## config.mk

```make
export PLATFORM = ihp-sg13g2
export DESIGN_NAME = lane_drain_scheduler
export DESIGN_NICKNAME = d
export VERILOG_FILES = /design/src/rtl/lane_sched_pkg.sv /design/src/rtl/lane_fifo.sv /design/src/rtl/lane_drain_scheduler.sv
export SDC_FILE = /design/constraint.sdc
export NUM_CORES = 1
export LEC_CHECK = 0
export BUFFER_PORTS_ARGS = -buffer_cell sg13g2_buf_4
export CAP_MARGIN = 20
export CORE_MARGIN = 35
export CORE_UTILIZATION = 40
export CTS_BUF_LIST = sg13g2_buf_4
export CTS_CLUSTER_SIZE = 7
export DETAILED_ROUTE_END_ITERATION = 8
export PLACE_DENSITY = 0.7
export SETUP_SLACK_MARGIN = 0.3
export SLEW_MARGIN = 20
export SYNTH_ARGS = -nofsm -noshare
export SYNTH_HDL_FRONTEND = slang
export SYNTH_SLANG_ARGS = --single-unit
```

## constraint.sdc

```tcl
create_clock -name clk -period 1.85 [get_ports clk]
set_clock_uncertainty 0.05 [all_clocks]
set_input_delay 0.37 -clock clk [delete_from_list [all_inputs] [get_ports clk]]
set_output_delay 0.37 -clock clk [all_outputs]
set_load 0.005 [all_outputs]
```

## src/rtl/lane_sched_pkg.sv

```systemverilog
`default_nettype none
// ============================================================================
// Module      : lane_sched_pkg
// Description : Shared constants and types for the lane drain scheduler:
//               lane count, default geometry, mode encoding, score weights.
// Revision    : 1.0 - initial release
// ============================================================================
package lane_sched_pkg;

    localparam int NUM_LANES = 4;
    localparam int DEPTH_DEF = 6;
    localparam int PKT_W_DEF = 3;
    localparam int CNT_W     = 3;   // per-lane occupancy width, limits DEPTH to 7
    localparam int LANE_W    = 2;   // lane index width
    localparam int SCORE_W   = 6;   // max score 6*10 = 60

    localparam logic MODE_LATENCY     = 1'b0;
    localparam logic MODE_RELIABILITY = 1'b1;

    typedef enum logic {
        LATENCY     = MODE_LATENCY,
        RELIABILITY = MODE_RELIABILITY
    } mode_e;

    // Index 0 is lane L1.
    localparam int RS_W [NUM_LANES] = '{1, 2, 3, 4};
    localparam int LS_W [NUM_LANES] = '{4, 3, 2, 1};

endpackage
`default_nettype wire

```

## src/rtl/lane_fifo.sv

```systemverilog
`default_nettype none
// ============================================================================
// Module      : lane_fifo
// Description : Circular FIFO for one packet lane. Pushes while full and pops
//               while empty are ignored; pointers wrap modulo DEPTH.
// Revision    : 1.0 - initial release
// ============================================================================
module lane_fifo
    import lane_sched_pkg::*;
#(
    parameter int W      = PKT_W_DEF,
    parameter int DEPTH  = DEPTH_DEF,
    parameter int OCC_W  = CNT_W
) (
    input  logic             clk,
    input  logic             rst,
    input  logic             push,
    input  logic             pop,
    input  logic [W-1:0]     wdata,
    output logic [W-1:0]     head,
    output logic [OCC_W-1:0] count,
    output logic             full,
    output logic             empty
);

    localparam int PTR_W = (DEPTH > 1) ? $clog2(DEPTH) : 1;
    localparam logic [PTR_W-1:0] c_last_ptr = PTR_W'(DEPTH - 1);
    localparam logic [OCC_W-1:0] c_depth    = OCC_W'(DEPTH);

    logic [W-1:0]     r_mem [DEPTH];
    logic [PTR_W-1:0] r_wr_ptr;
    logic [PTR_W-1:0] r_rd_ptr;
    logic [OCC_W-1:0] r_count;
    logic             w_do_push;
    logic             w_do_pop;

    assign full      = (r_count == c_depth);
    assign empty     = (r_count == '0);
    assign w_do_push = push && !full;
    assign w_do_pop  = pop && !empty;
    assign head      = r_mem[r_rd_ptr];
    assign count     = r_count;

    // Storage array: written on accepted push only, never reset.
    always_ff @(posedge clk) begin
        if (w_do_push) begin
            r_mem[r_wr_ptr] <= wdata;
        end
    end

    // Pointer and occupancy bookkeeping with wrap at DEPTH-1.
    always_ff @(posedge clk or posedge rst) begin
        if (rst) begin
            r_wr_ptr <= '0;
            r_rd_ptr <= '0;
            r_count  <= '0;
        end else begin
            if (w_do_push) begin
                r_wr_ptr <= (r_wr_ptr == c_last_ptr) ? '0 : r_wr_ptr + 1'b1;
            end
            if (w_do_pop) begin
                r_rd_ptr <= (r_rd_ptr == c_last_ptr) ? '0 : r_rd_ptr + 1'b1;
            end
            r_count <= r_count + OCC_W'(w_do_push) - OCC_W'(w_do_pop);
        end
    end

endmodule
`default_nettype wire

```

## src/rtl/lane_drain_scheduler.sv

```systemverilog
`default_nettype none
// ============================================================================
// Module      : lane_drain_scheduler
// Description : Four packet lanes drained one packet per grant into a single
//               registered valid/ready output. A registered mode (LATENCY /
//               RELIABILITY) derived from weighted occupancy scores RS and LS
//               chooses the tie-break direction of the largest-lane grant.
//               Optional macro LANE_AGING_EN adds per-lane starvation counters
//               that override the mode priority at AGE_LIMIT.
// Revision    : 1.0 - initial release
// ============================================================================
module lane_drain_scheduler
    import lane_sched_pkg::*;
#(
    parameter int PKT_W     = PKT_W_DEF,
    parameter int DEPTH     = DEPTH_DEF,
    parameter int AGE_LIMIT = 8
) (
    input  logic                         clk,
    input  logic                         rst,
    input  logic [NUM_LANES-1:0]         in_valid,
    input  logic [NUM_LANES*PKT_W-1:0]   in_data,
    output logic [NUM_LANES-1:0]         in_ready,
    output logic                         out_valid,
    input  logic                         out_ready,
    output logic [PKT_W-1:0]             out_data,
    output logic [LANE_W-1:0]            out_lane,
    output logic                         mode,
    output logic [NUM_LANES*CNT_W-1:0]   occ,
    output logic [SCORE_W-1:0]           rs,
    output logic [SCORE_W-1:0]           ls
);

    // Occupancy is carried in CNT_W bits, so DEPTH above 7 cannot be represented.
    if (DEPTH < 1 || DEPTH > 7 || AGE_LIMIT < 1) begin : g_cfg_check
        $error("lane_drain_scheduler: DEPTH must be 1..7 and AGE_LIMIT >= 1");
    end

    logic [CNT_W-1:0]     w_cnt  [NUM_LANES];
    logic [PKT_W-1:0]     w_head [NUM_LANES];
    logic [NUM_LANES-1:0] w_full;
    logic [NUM_LANES-1:0] w_empty;
    logic [NUM_LANES-1:0] w_pop;
    logic [SCORE_W-1:0]   w_rs;
    logic [SCORE_W-1:0]   w_ls;
    logic [CNT_W-1:0]     w_best;
    logic [LANE_W-1:0]    w_gnt;
    logic                 w_any;
    logic                 w_load;
    mode_e                r_mode;
    logic                 r_out_valid;
    logic [PKT_W-1:0]     r_out_data;
    logic [LANE_W-1:0]    r_out_lane;

    for (genvar gi = 0; gi < NUM_LANES; gi++) begin : g_lane
        lane_fifo #(
            .W     (PKT_W),
            .DEPTH (DEPTH),
            .OCC_W (CNT_W)
        ) u_fifo (
            .clk   (clk),
            .rst   (rst),
            .push  (in_valid[gi]),
            .pop   (w_pop[gi]),
            .wdata (in_data[gi*PKT_W +: PKT_W]),
            .head  (w_head[gi]),
            .count (w_cnt[gi]),
            .full  (w_full[gi]),
            .empty (w_empty[gi])
        );
        assign in_ready[gi]               = !w_full[gi];
        assign occ[gi*CNT_W +: CNT_W]     = w_cnt[gi];
        assign w_pop[gi]                  = w_load && w_any && (w_gnt == LANE_W'(gi));
    end

    assign w_load    = !r_out_valid || out_ready;
    assign rs        = w_rs;
    assign ls        = w_ls;
    assign mode      = r_mode;
    assign out_valid = r_out_valid;
    assign out_data  = r_out_data;
    assign out_lane  = r_out_lane;

    // Weighted occupancy scores.
    always_comb begin
        w_rs = '0;
        w_ls = '0;
        for (int i = 0; i < NUM_LANES; i++) begin
            w_rs = w_rs + SCORE_W'(RS_W[i]) * SCORE_W'(w_cnt[i]);
            w_ls = w_ls + SCORE_W'(LS_W[i]) * SCORE_W'(w_cnt[i]);
        end
    end

`ifdef LANE_AGING_EN
    localparam int AGE_W = $clog2(AGE_LIMIT + 1);
    localparam logic [AGE_W-1:0] c_age_max = AGE_W'(AGE_LIMIT);

    logic [AGE_W-1:0]     r_age [NUM_LANES];
    logic [NUM_LANES-1:0] w_aged;

    // Starvation counters: count waiting cycles, clear on grant or empty lane.
    always_ff @(posedge clk or posedge rst) begin
        if (rst) begin
            for (int i = 0; i < NUM_LANES; i++) begin
                r_age[i] <= '0;
            end
        end else begin
            for (int i = 0; i < NUM_LANES; i++) begin
                if (w_empty[i] || w_pop[i]) begin
                    r_age[i] <= '0;
                end else if (r_age[i] != c_age_max) begin
                    r_age[i] <= r_age[i] + 1'b1;
                end
            end
        end
    end

    // Lanes that have reached the starvation threshold.
    always_comb begin
        w_aged = '0;
        for (int i = 0; i < NUM_LANES; i++) begin
            w_aged[i] = (r_age[i] == c_age_max) && !w_empty[i];
        end
    end
`endif

    // Grant: largest non-empty lane; equal counts resolve upward in RELIABILITY
    // and downward in LATENCY. A starved lane, when aging exists, wins outright.
    always_comb begin
        w_any  = 1'b0;
        w_best = '0;
        w_gnt  = '0;
        for (int i = 0; i < NUM_LANES; i++) begin
            if (!w_empty[i]) begin
                if (!w_any || (w_cnt[i] > w_best) ||
                    ((r_mode == RELIABILITY) && (w_cnt[i] == w_best))) begin
                    w_any  = 1'b1;
                    w_best = w_cnt[i];
                    w_gnt  = LANE_W'(i);
                end
            end
        end
`ifdef LANE_AGING_EN
        for (int i = NUM_LANES - 1; i >= 0; i--) begin
            if (w_aged[i]) begin
                w_gnt = LANE_W'(i);
            end
        end
`endif
    end

    // Mode FSM: follows the score comparison one cycle late.
    always_ff @(posedge clk or posedge rst) begin
        if (rst) begin
            r_mode <= RELIABILITY;
        end else begin
            r_mode <= (w_rs < w_ls) ? LATENCY : RELIABILITY;
        end
    end

    // Output register: refills whenever empty or being consumed.
    always_ff @(posedge clk or posedge rst) begin
        if (rst) begin
            r_out_valid <= 1'b0;
            r_out_data  <= '0;
            r_out_lane  <= '0;
        end else if (w_load) begin
            r_out_valid <= w_any;
            if (w_any) begin
                r_out_data <= w_head[w_gnt];
                r_out_lane <= w_gnt;
            end
        end
    end

endmodule
`default_nettype wire

```

==> run summary, run 1 <==
Share of layout cells above drive strength 1 - 21.5%
Most area-consuming cells after synthesis - dfrbpq_1 (44%), mux2_1 (13%), xnor2_1 (5.2%)
Clock buffer depth - 3
Total track usage - 5.48%
P&R area growth vs syn - 28.2%
Data arrival, critical path - 2.35 ns
Max cap viols - 0
Final Cycle Share - 115%
Critical path class - reg2reg
Worst Max-Slew Pin Slew - 0.273 ns
Clock sink total - 115
Rel. slew slack - 89.1%
Global-route wire length before repair - 40.0 mm
GPL Wtd Cong - 0.501
Routed wire per std cell - 24.5 um
Area post-placement - 14300 sq um
Number of placement rows - 46
Simple-Gate Fraction of Synth Area - 15.1%
Final ANT Viol Nets - 0
Post-Syn Instances - 737
Largest net degree at the start of global routing - 17
Vias in the first global route - 6204
GR Overflow Total - 0
Synth Cell Area - 12700 sq um
Hold Startpoint - in_data[4]
Nets - 1064
Unique masters post-synth - 38
Reg clk slew, reported paths - 0.04 ns
Startpoint types - register
Final hold violations - 0
Core Area - 31000 sq um
FF-to-FF Start - g_lane[0].u_fifo.count[1]
Layout Cell Area excl Fill - 16300 sq um
DRC - 0
Crit path time final - 2.13 ns
Detail Placement HPWL - 19.0 mm
Critical path fanouts, max - 4
Top Ports - 54
H-Tree Depth - 5
Die H - 248 um
Pins over their slew limit - 0
Sequential area share after synthesis - 44.3%
Synth Flop Type - dfrbpq_1
DIE WIDTH - 248 um
# port buffers - 53
Critical path origin - g_lane[0].u_fifo.count[1]
Die area - 61700 sq um
Status - complete, but fails checks
Data required time of the worst path - 2.06 ns
Post-Syn Area per Cell - 17.3 sq um
FF+latch count, synth - 115
Unrepaired setup endpoints after global routing - yes
Final wirelength - 25.9 mm
CTS Root Cell - buf_4
Worst setup EP type - register
Yosys top cell area share - 44.3%
# diodes - 0
Ys Warns - 1
Setup TNS - -2.60 ns
DRT Pass-1 Iters - 4
Failing checks - fanout limit, setup timing
First DRT Iteration DRCs - 280
Inserted Clock Buffers - 49
Initial Util - 41.1%
Max-fanout violation count - 1
Mux cell area share after synthesis - 17.0%
Worst setup margin - -0.284 ns
Initial antenna violation count - 0
WHS - 0.143 ns
Hold Path Class - in2reg
DR vias/cell - 5.71
Yosys top cell by area - dfrbpq_1
Compound-Gate Fraction of Synth Area - 11.4%
Post-synthesis xor/xnor area fraction - 6.16%
Final setup fails - 30
DR vias - 6034
Main combinational cell family by area after synthesis - multiplexers
Fmax achieved - 0.469 GHz
Skew-Pair Late Insertion Delay - 0.38 ns
# Taps - 0
TritonCTS clock tree - done
-- cell usage in the layout, fill, tap and decap left out, types with 5 or more instances in the layout --
master / count
buf_1: 125
buf_4: 107
dfrbpq_1: 103
mux2_1: 94
tiehi: 72
nand2_1: 65
o21ai_1: 61
nor2_1: 46
xnor2_1: 46
a21oi_1: 38
inv_1: 37
buf_2: 34
buf_8: 22
nand3_1: 16
a22oi_1: 16
a21o_1: 15
nand2_2: 14
nand2b_1: 13
or2_1: 12
nor2b_1: 12
mux4_1: 12
and2_1: 12
dfrbpq_2: 12
a21oi_2: 10
nor2_2: 10
xor2_1: 8
nor3_1: 7
inv_2: 6
a221oi_1: 5
-- layout make-up --
| type | count | area, sq um |
|---|---|---|
| tie cells | 72 | 523 |
| inverters | 30 | 174 |
| repair buffers | 242 | 2710 |
| multi-input cells | 535 | 6460 |
| clock inverters | 13 | 70.8 |
| fillers | 1737 | 14700 |
| flip-flops and latches | 115 | 5660 |
| clock buffers | 49 | 711 |
-- final timing paths --
kind	slack, ns	endpoint	cells past startpoint
setup / recovery	-0.28	mode	20
hold / removal	0.14	g_lane[1].u_fifo.r_mem[4][1]	2
setup reg to reg	-0.28	mode	20
hold reg to reg	0.25	g_lane[2].u_fifo.r_wr_ptr[0]	1
max in group asynchronous	1.15	out_data[1]	4
min in group asynchronous	0.22	g_lane[1].u_fifo.r_wr_ptr[1]	2
-- kinds of logic after synthesis --
family,after synthesis
xor gates and xnor gates,54
muxes,106
DFF,115
buffers and inverters,86
and+or+nand+nor,230
AOI/OAI and AO/OA,145
other,1
-- critical path: stages, from the launching register on --
cell      delay, ns
dfrbpq_2       0.22
buf_8          0.09
xnor2_1        0.10
buf_2          0.12
a221oi_1       0.08
buf_2          0.11
o21ai_1        0.11
nand2_1        0.08
o21ai_1        0.11
xnor2_1        0.13
buf_1          0.10
buf_2          0.07
buf_2          0.06
buf_1          0.06
buf_1          0.07
buf_1          0.07
buf_1          0.07
buf_2          0.08
nor2_2         0.03
o21ai_1        0.11
a21oi_1        0.09
-- metal layers --
layer | up-vias | part of all wire (%) | track usage [%] | wire length (um)
Metal5 | - | 0 | 0 | 0
Metal4 | 0 | 3.1 | 0.145 | 811
Metal3 | 146 | 44 | 8.75 | 11300
Metal2 | 2710 | 53 | 13.5 | 13800
Metal1 | 3178 | - | - | -
-- synthesized netlist by cell type, types with 8 or more instances --
library cell and number:
nor2_1 54, inv_1 29, buf_1 33, a21o_1 15, or2_1 12, mux2_1 94
mux4_1 12, dfrbpq_1 115, nand2b_1 15, xor2_1 8, a21oi_1 44, buf_2 11
a22oi_1 16, xnor2_1 46, and2_1 13, nor3_1 8, nand3_1 16, nor2b_1 14
nand2_1 78, o21ai_1 61
-- repair_timing --
| action | CTS | global route |
|---|---|---|
| hold buffers | 0 | 0 |
| pin swaps | 37 | 45 |
| endpoints found under the setup margin | 45 | 60 |
| gates resized for setup | 66 | 49 |
| setup buffers | 53 | 33 |
-- sequential cells by signal, summed over array words and instances (netlist names) --
register                count
out_lane                    2
out_data                    3
mode                        1
out_valid                   1
g_lane.u_fifo.r_wr_ptr     12
g_lane.u_fifo.count        12
g_lane.u_fifo.r_mem        72
g_lane.u_fifo.r_rd_ptr     12
-- per-stage QoR --
step                      worst slack [ns]  std cells  utilization [%]
final                               -0.284       1056             52.7
after global routing                -0.451       1056             52.7
after CTS                           -0.277       1023             51.0
after detailed placement           0.00426        908             46.1
after global placement              0.0435        908             46.1
after floorplan                      0.147        808                -
Power of run 1 is left out: the tool's default activity adds up to more than one toggle a clock period on the data nets, which glitch-free logic cannot reach.
==> run 2, diff against run 1 <==
--- a/config.mk
+++ b/config.mk
@@ -5,6 +5,7 @@
 export SDC_FILE = /design/constraint.sdc
 export NUM_CORES = 1
 export LEC_CHECK = 0
+export ABC_AREA = 1
 export BUFFER_PORTS_ARGS = -buffer_cell sg13g2_buf_4
 export CAP_MARGIN = 20
 export CORE_MARGIN = 35
==> run summary, run 2 <==
Routed wire per std cell - 21.2 um (-13%)
Commonest non-fill, non-tap cell in the layout - buf_1
Number of placement rows - 45 (-2.2%)
Crit path time final - 2.65 ns (+0.514 ns)
Final wirelength - 26.1 mm (+0.68%)
Ys Warns - 1 (unchanged)
Synth Cell Area - 12100 sq um (-4.8%)
# Taps - 0 (unchanged)
Unrepaired setup endpoints after global routing - yes
GPL Wtd Cong - 0.503 (+0.36%)
Final Cycle Share - 143% (+28 points)
Synth cell count leaders - nand2_1 (155), dfrbpq_1 (115), o21ai_1 (114), nand3_1 (81), inv_1 (66)
# hold bufs at CTS - 0 (unchanged)
DRC - 0 (unchanged)
Die H - 244 um (-1.8%)
Post-Syn Instances - 839 (+14%)
Max-fanout violation count - 1 (unchanged)
FF-to-FF path depth - 28 (+40%)
Worst setup margin - -0.798 ns (-0.514 ns)
Global-route wire length before repair - 39.6 mm (-0.99%)
Inserted Clock Buffers - 49 (unchanged)
TritonCTS clock tree - done
Rel. slew slack - 89.0% (-0.15 points)
Synth Flop Type - dfrbpq_1
Most used cell along the critical path - nand2_2
Vias in the first global route - 6398 (+3.1%)
Die area - 59500 sq um (-3.5%)
# port buffers - 53 (unchanged)
Skew-Pair Late Insertion Delay - 0.38 ns (about the same)
DRT Pass-1 Iters - 4 (unchanged)
FF+latch count, synth - 115 (unchanged)
Startpoint types - register
Reg-to-reg endpoint - g_lane[3].u_fifo.count[2]
Failing checks - fanout limit, setup timing
Yosys top cell area share - 46.5% (+2.2 points)
Slowest stage delay, CP - 0.21 ns (about the same)
Count leader, synth - nand2_1
Total track usage - 5.64% (+0.15 points)
Worst setup EP type - register
Hold depth - 3 (+1)
Most used routing layer - Metal2
DIE WIDTH - 244 um (-1.8%)
First DRT Iteration DRCs - 243 (-13%)
Core Area - 29600 sq um (-4.5%)
Most area-consuming cells after synthesis - dfrbpq_1 (47%), nand2_1 (9.3%), o21ai_1 (8.5%)
Final ANT Viol Nets - 0 (unchanged)
Data required time of the worst path - 2.05 ns (about the same)
Yosys top cell by area - dfrbpq_1
DR vias/cell - 5.33 (-6.7%)
Data arrival, critical path - 2.85 ns (+0.50 ns)
Crit path max-delay cell type - dfrbpq_2
Hold Path Class - in2reg
Placed cell count - 1060 (+17%)
Final hold violations - 0 (unchanged)
Detail Placement HPWL - 18.5 mm (-2.7%)
DR vias - 6550 (+8.6%)
Reg clk slew, reported paths - 0.03 ns (about the same)
Max reg flops - 72 (unchanged)
Final setup fails - 40 (+33%)
# diodes - 0 (unchanged)
Non-filler cells, final - 1229 (+16%)
Nets - 1237 (+16%)
Sequential area share after synthesis - 46.5% (+2.2 points)
Largest net degree at the start of global routing - 17 (unchanged)
H-Tree Depth - 5 (unchanged)
FF-to-FF Start - g_lane[1].u_fifo.count[2]
Metal4 Use GR - 0.0292% (-0.12 points)
Hold endpoint - g_lane[0].u_fifo.r_wr_ptr[0]
Fmax achieved - 0.378 GHz (-19%)
Critical path class - reg2reg
R2R Setup Slk - -0.80 ns (-0.51 ns)
Commonest cells after routing, fill and taps aside - buf_1 (180), nand2_1 (136), buf_4 (118)
Setup TNS - -26.43 ns (-23.83 ns)
CTS Root Cell - buf_4
Clock sink total - 115 (unchanged)
Metal3 Use GR - 8.93% (+0.18 points)
Max cap viols - 0 (unchanged)
Grt Metal2 use - 14.1% (+0.60 points)
Share of layout cells above drive strength 1 - 22.1% (+0.55 points)
Largest reg by FF count - g_lane.u_fifo.r_mem
Pins over their slew limit - 0 (unchanged)
Status - complete, but fails checks
Initial Util - 41.0% (-0.12 points)
Critical path fanouts, max - 5 (+1)
P&R area growth vs syn - 33.9%
Clock buffer depth - 3 (unchanged)
GR Overflow Total - 0 (unchanged)
Unique masters post-synth - 28 (-26%)
Hold Startpoint - in_valid[0]
Worst Max-Slew Pin Slew - 0.276 ns (+0.00375 ns)
Initial antenna violation count - 0 (unchanged)
Top Ports - 54 (unchanged)
Finished Core Util - 54.8% (+2.2 points)
Post-Syn Area per Cell - 14.4 sq um (-16%)
## run 2: cell types whose count changed in the layout (fill, tap and decap cells not counted), sizes merged, moves of 7 or more
| cell | before | now |
|---|---|---|
| a21o | 15 | 0 |
| a22oi | 16 | 7 |
| and2 | 13 | 6 |
| buf | 291 | 348 |
| inv | 43 | 87 |
| mux2 | 94 | 1 |
| mux4 | 12 | 0 |
| nand2 | 79 | 174 |
| nand2b | 15 | 30 |
| nand3 | 16 | 81 |
| nor2b | 14 | 21 |
| o21ai | 61 | 114 |
| or2 | 13 | 0 |
| xor2 | 8 | 22 |
## run 2: cell families (layout without fill, tap and decap cells)
group           after synthesis  after routing  share of synthesized area (%)
simple gates                378            378                           26.0
compound gates              166            166                           12.6
buf+inv                     116            435                           7.25
flops                       115            115                           46.5
xor+xnor                     62             62                           7.43
other cells                   1             72                         0.0599
mux                           1              1                          0.150
## run 2: stage by stage
step	setup slack [ns]	hold WS, ns	instance area, sq um
2_1_floorplan	-0.465	0.211	12800
3_3_place_gp	-0.541	0.227	14100
3_5_place_dp	-0.612	0.231	14100
4_1_cts	-0.621	0.198	15700
5_1_grt	-1.02	0.150	16200
6_report	-0.798	0.180	16200
## run 2: final cells by class
class / instances / area [sq um]
clock buffer: 49 / 711
clock inverter: 13 / 70.8
fill: 1685 / 13300
inverter: 74 / 468
multi-input combinational: 607 / 5810
sequential: 115 / 5650
tie: 72 / 523
timing repair buffer: 299 / 2980
## run 2: layer usage
layer / wire (um) / up-vias
Metal2: 14000 / 2884
Metal5: 0 / -
Metal4: 941 / 0
Metal3: 11100 / 152
Metal1: - / 3514
## run 2: worst max path at each step
stage / startpoint / to / slack [ns] / cells past startpoint
CTS: g_lane[1].u_fifo.count[2] / ls[5] / -0.62 / 11
floorplan: g_lane[0].u_fifo.count[1] / g_lane[1].u_fifo.count[2] / -0.47 / 26
detailed placement: g_lane[0].u_fifo.count[0] / g_lane[0].u_fifo.count[2] / -0.61 / 25
finish: g_lane[1].u_fifo.count[2] / g_lane[3].u_fifo.count[2] / -0.80 / 28
global route: g_lane[1].u_fifo.count[2] / g_lane[0].u_fifo.count[2] / -1.02 / 26
global placement: g_lane[0].u_fifo.count[1] / g_lane[0].u_fifo.count[2] / -0.54 / 25
## run 2: worst max-delay path: cells and delay by family, from the launching register on
family	cells	cell delay, ns
compound gates	1	0.13
xor+xnor	2	0.19
buf+inv	6	0.47
flops	1	0.21
simple gates	19	1.46
## run 2: timing repair
action | CTS | global route
setup buffers | 74 | 33
gates resized for setup | 49 | 54
cloned | 0 | 0
pin swaps | 35 | 48
endpoints found under the setup margin | 68 | 89
Power of run 2 is left out for the same reason.
==> run 3, diff against run 2 <==
--- a/config.mk
+++ b/config.mk
@@ -6,14 +6,14 @@
 export NUM_CORES = 1
 export LEC_CHECK = 0
 export ABC_AREA = 1
-export BUFFER_PORTS_ARGS = -buffer_cell sg13g2_buf_4
 export CAP_MARGIN = 20
 export CORE_MARGIN = 35
 export CORE_UTILIZATION = 40
 export CTS_BUF_LIST = sg13g2_buf_4
 export CTS_CLUSTER_SIZE = 7
 export DETAILED_ROUTE_END_ITERATION = 8
-export PLACE_DENSITY = 0.7
+export DONT_BUFFER_PORTS = 1
+export PLACE_DENSITY = 0.68
 export SETUP_SLACK_MARGIN = 0.3
 export SLEW_MARGIN = 20
 export SYNTH_ARGS = -nofsm -noshare
==> run summary, run 3 (same netlist as run 2, synthesis figures left out) <==
Failing checks - fanout limit, setup timing
R2R Setup Slk - -0.83 ns (-0.03 ns)
Data required time of the worst path - 2.06 ns (about the same)
Clock buffer depth - 3 (unchanged)
Largest net degree at the start of global routing - 17 (unchanged)
Final wirelength - 25.5 mm (-2.3%)
Die H - 244 um (unchanged)
Global-route wire length before repair - 38.9 mm (-1.9%)
Area post-placement - 13300 sq um (-5.7%)
Initial Util - 41.0% (unchanged)
Clock sink total - 115 (unchanged)
Hold Path Class - in2reg
Commonest non-fill, non-tap cell in the layout - buf_1
# hold bufs at CTS - 0 (unchanged)
WHS - 0.102 ns (-0.0779 ns)
Routed wire per std cell - 21.9 um (+3.4%)
Die area - 59500 sq um (unchanged)
Initial antenna violation count - 0 (unchanged)
Pins over their slew limit - 0 (unchanged)
Core Area - 29600 sq um (unchanged)
GR Overflow Total - 0 (unchanged)
Filler cell count - 1738 (+3.1%)
Largest reg by FF count - g_lane.u_fifo.r_mem
Worst Max-Slew Pin Slew - 0.239 ns (-0.0376 ns)
Crit path time final - 2.68 ns (+0.0343 ns)
Skew-Pair Late Insertion Delay - 0.38 ns (about the same)
FF-to-FF path depth - 25 (-11%)
Buf/Inv on CP - 5 (-1)
Unrepaired setup endpoints after global routing - yes
WL Metal2 - 13.4 mm (-4.4%)
DRC - 0 (unchanged)
Nets - 1170 (-5.4%)
Total track usage - 5.59% (-0.047 points)
First DRT Iteration DRCs - 317 (+30%)
GPL Wtd Cong - 0.513 (+2.0%)
Final Cycle Share - 145% (+1.9 points)
DR top layer - Metal5
Max reg flops - 72 (unchanged)
Hold Startpoint - in_valid[3]
Crit path max-delay cell type - dfrbpq_2
Reg-to-reg endpoint - g_lane[3].u_fifo.count[1]
Most used cell along the critical path - nand3_1
Status - complete, but fails checks
# port buffers - 0 (-100%)
Slowest stage delay, CP - 0.23 ns (+0.02 ns)
Startpoint types - register
Rel. slew slack - 90.5% (+1.5 points)
P&R area growth vs syn - 27.4%
Max-fanout violation count - 1 (unchanged)
Data arrival, critical path - 2.89 ns (+0.04 ns)
Final ANT Viol Nets - 0 (unchanged)
Detail Placement HPWL - 18.5 mm (about the same)
DR vias/cell - 5.52 (+3.6%)
Vias in the first global route - 6225 (-2.7%)
FF-to-FF Start - g_lane[0].u_fifo.count[1]
Final hold violations - 0 (unchanged)
DRT Pass-1 Iters - 4 (unchanged)
Fmax achieved - 0.373 GHz (-1.3%)
DIE WIDTH - 244 um (unchanged)
WL Metal4 - 1.03 mm (+9.1%)
Critical path class - reg2reg
Final setup fails - 40 (unchanged)
Metal3 WL post-DR - 11.1 mm (-0.87%)
Top Ports - 54 (unchanged)
Hold endpoint - g_lane[3].u_fifo.r_wr_ptr[0]
DP Worst Slack - -0.591 ns (+0.0204 ns)
Commonest cells after routing, fill and taps aside - buf_1 (162), nand2_1 (137), o21ai_1 (114)
Reg clk slew, reported paths - 0.03 ns (about the same)
Inserted Clock Buffers - 49 (unchanged)
Critical path fanouts, max - 5 (unchanged)
# Taps - 0 (unchanged)
H-Tree Depth - 5 (unchanged)
Share of layout cells above drive strength 1 - 19.2% (-2.9 points)
Max cap viols - 0 (unchanged)
Worst setup margin - -0.833 ns (-0.0343 ns)
Worst setup EP type - register
DR vias - 6418 (-2.0%)
Hold depth - 2 (-1)
Cell family with most CP delay - simple AND/OR/NAND/NOR gates
CP Depth - 25 (-11%)
CTS Root Cell - buf_4
Number of placement rows - 45 (unchanged)
Layout Cell Area excl Fill - 15400 sq um (-4.8%)
# diodes - 0 (unchanged)
TritonCTS clock tree - done
run 3: stage by stage:
stage | util, % | std cells | TNS [ns]
floorplan | - | 910 | -8.08
global placement | 44.9 | 1006 | -13.31
detailed placement | 44.9 | 1006 | -16.12
CTS | 50.4 | 1122 | -18.11
global route | 52.2 | 1162 | -32.91
finish | 52.2 | 1162 | -24.68
run 3: how the worst max path moves through the flow:
stage	startpoint	endpoint	slack [ns]
detailed placement	g_lane[0].u_fifo.count[1]	g_lane[1].u_fifo.count[1]	-0.59
global placement	g_lane[1].u_fifo.count[2]	out_data[2]	-0.49
floorplan	g_lane[0].u_fifo.count[1]	g_lane[1].u_fifo.count[2]	-0.47
finish	g_lane[0].u_fifo.count[1]	g_lane[3].u_fifo.count[1]	-0.83
global route	g_lane[0].u_fifo.count[2]	g_lane[3].u_fifo.count[1]	-1.03
CTS	g_lane[0].u_fifo.count[1]	g_lane[3].u_fifo.count[2]	-0.59
run 3: final cells by class:
class                      count  area (sq um)  area share, %
multi-input combinational    607          5810           37.7
sequential                   115          5650           36.6
timing repair buffer         232          2200           14.3
clock buffer                  49           711           4.61
tie                           72           523           3.39
inverter                      74           468           3.03
clock inverter                13          70.8          0.458
run 3: metal layers:
layer   up-vias  track usage (%)
Metal1     3387                -
Metal2     2859             13.9
Metal3      170             8.92
Metal4        2           0.0803
Metal5        -                0
run 3: what timing repair did:
item	CTS	global route
gates resized for setup	75	41
setup buffers	54	40
gates cloned	0	0
pin swaps	56	41
endpoints found under the hold margin	0	0
endpoints found under the setup margin	105	99
Power of run 3 is left out for the same reason.
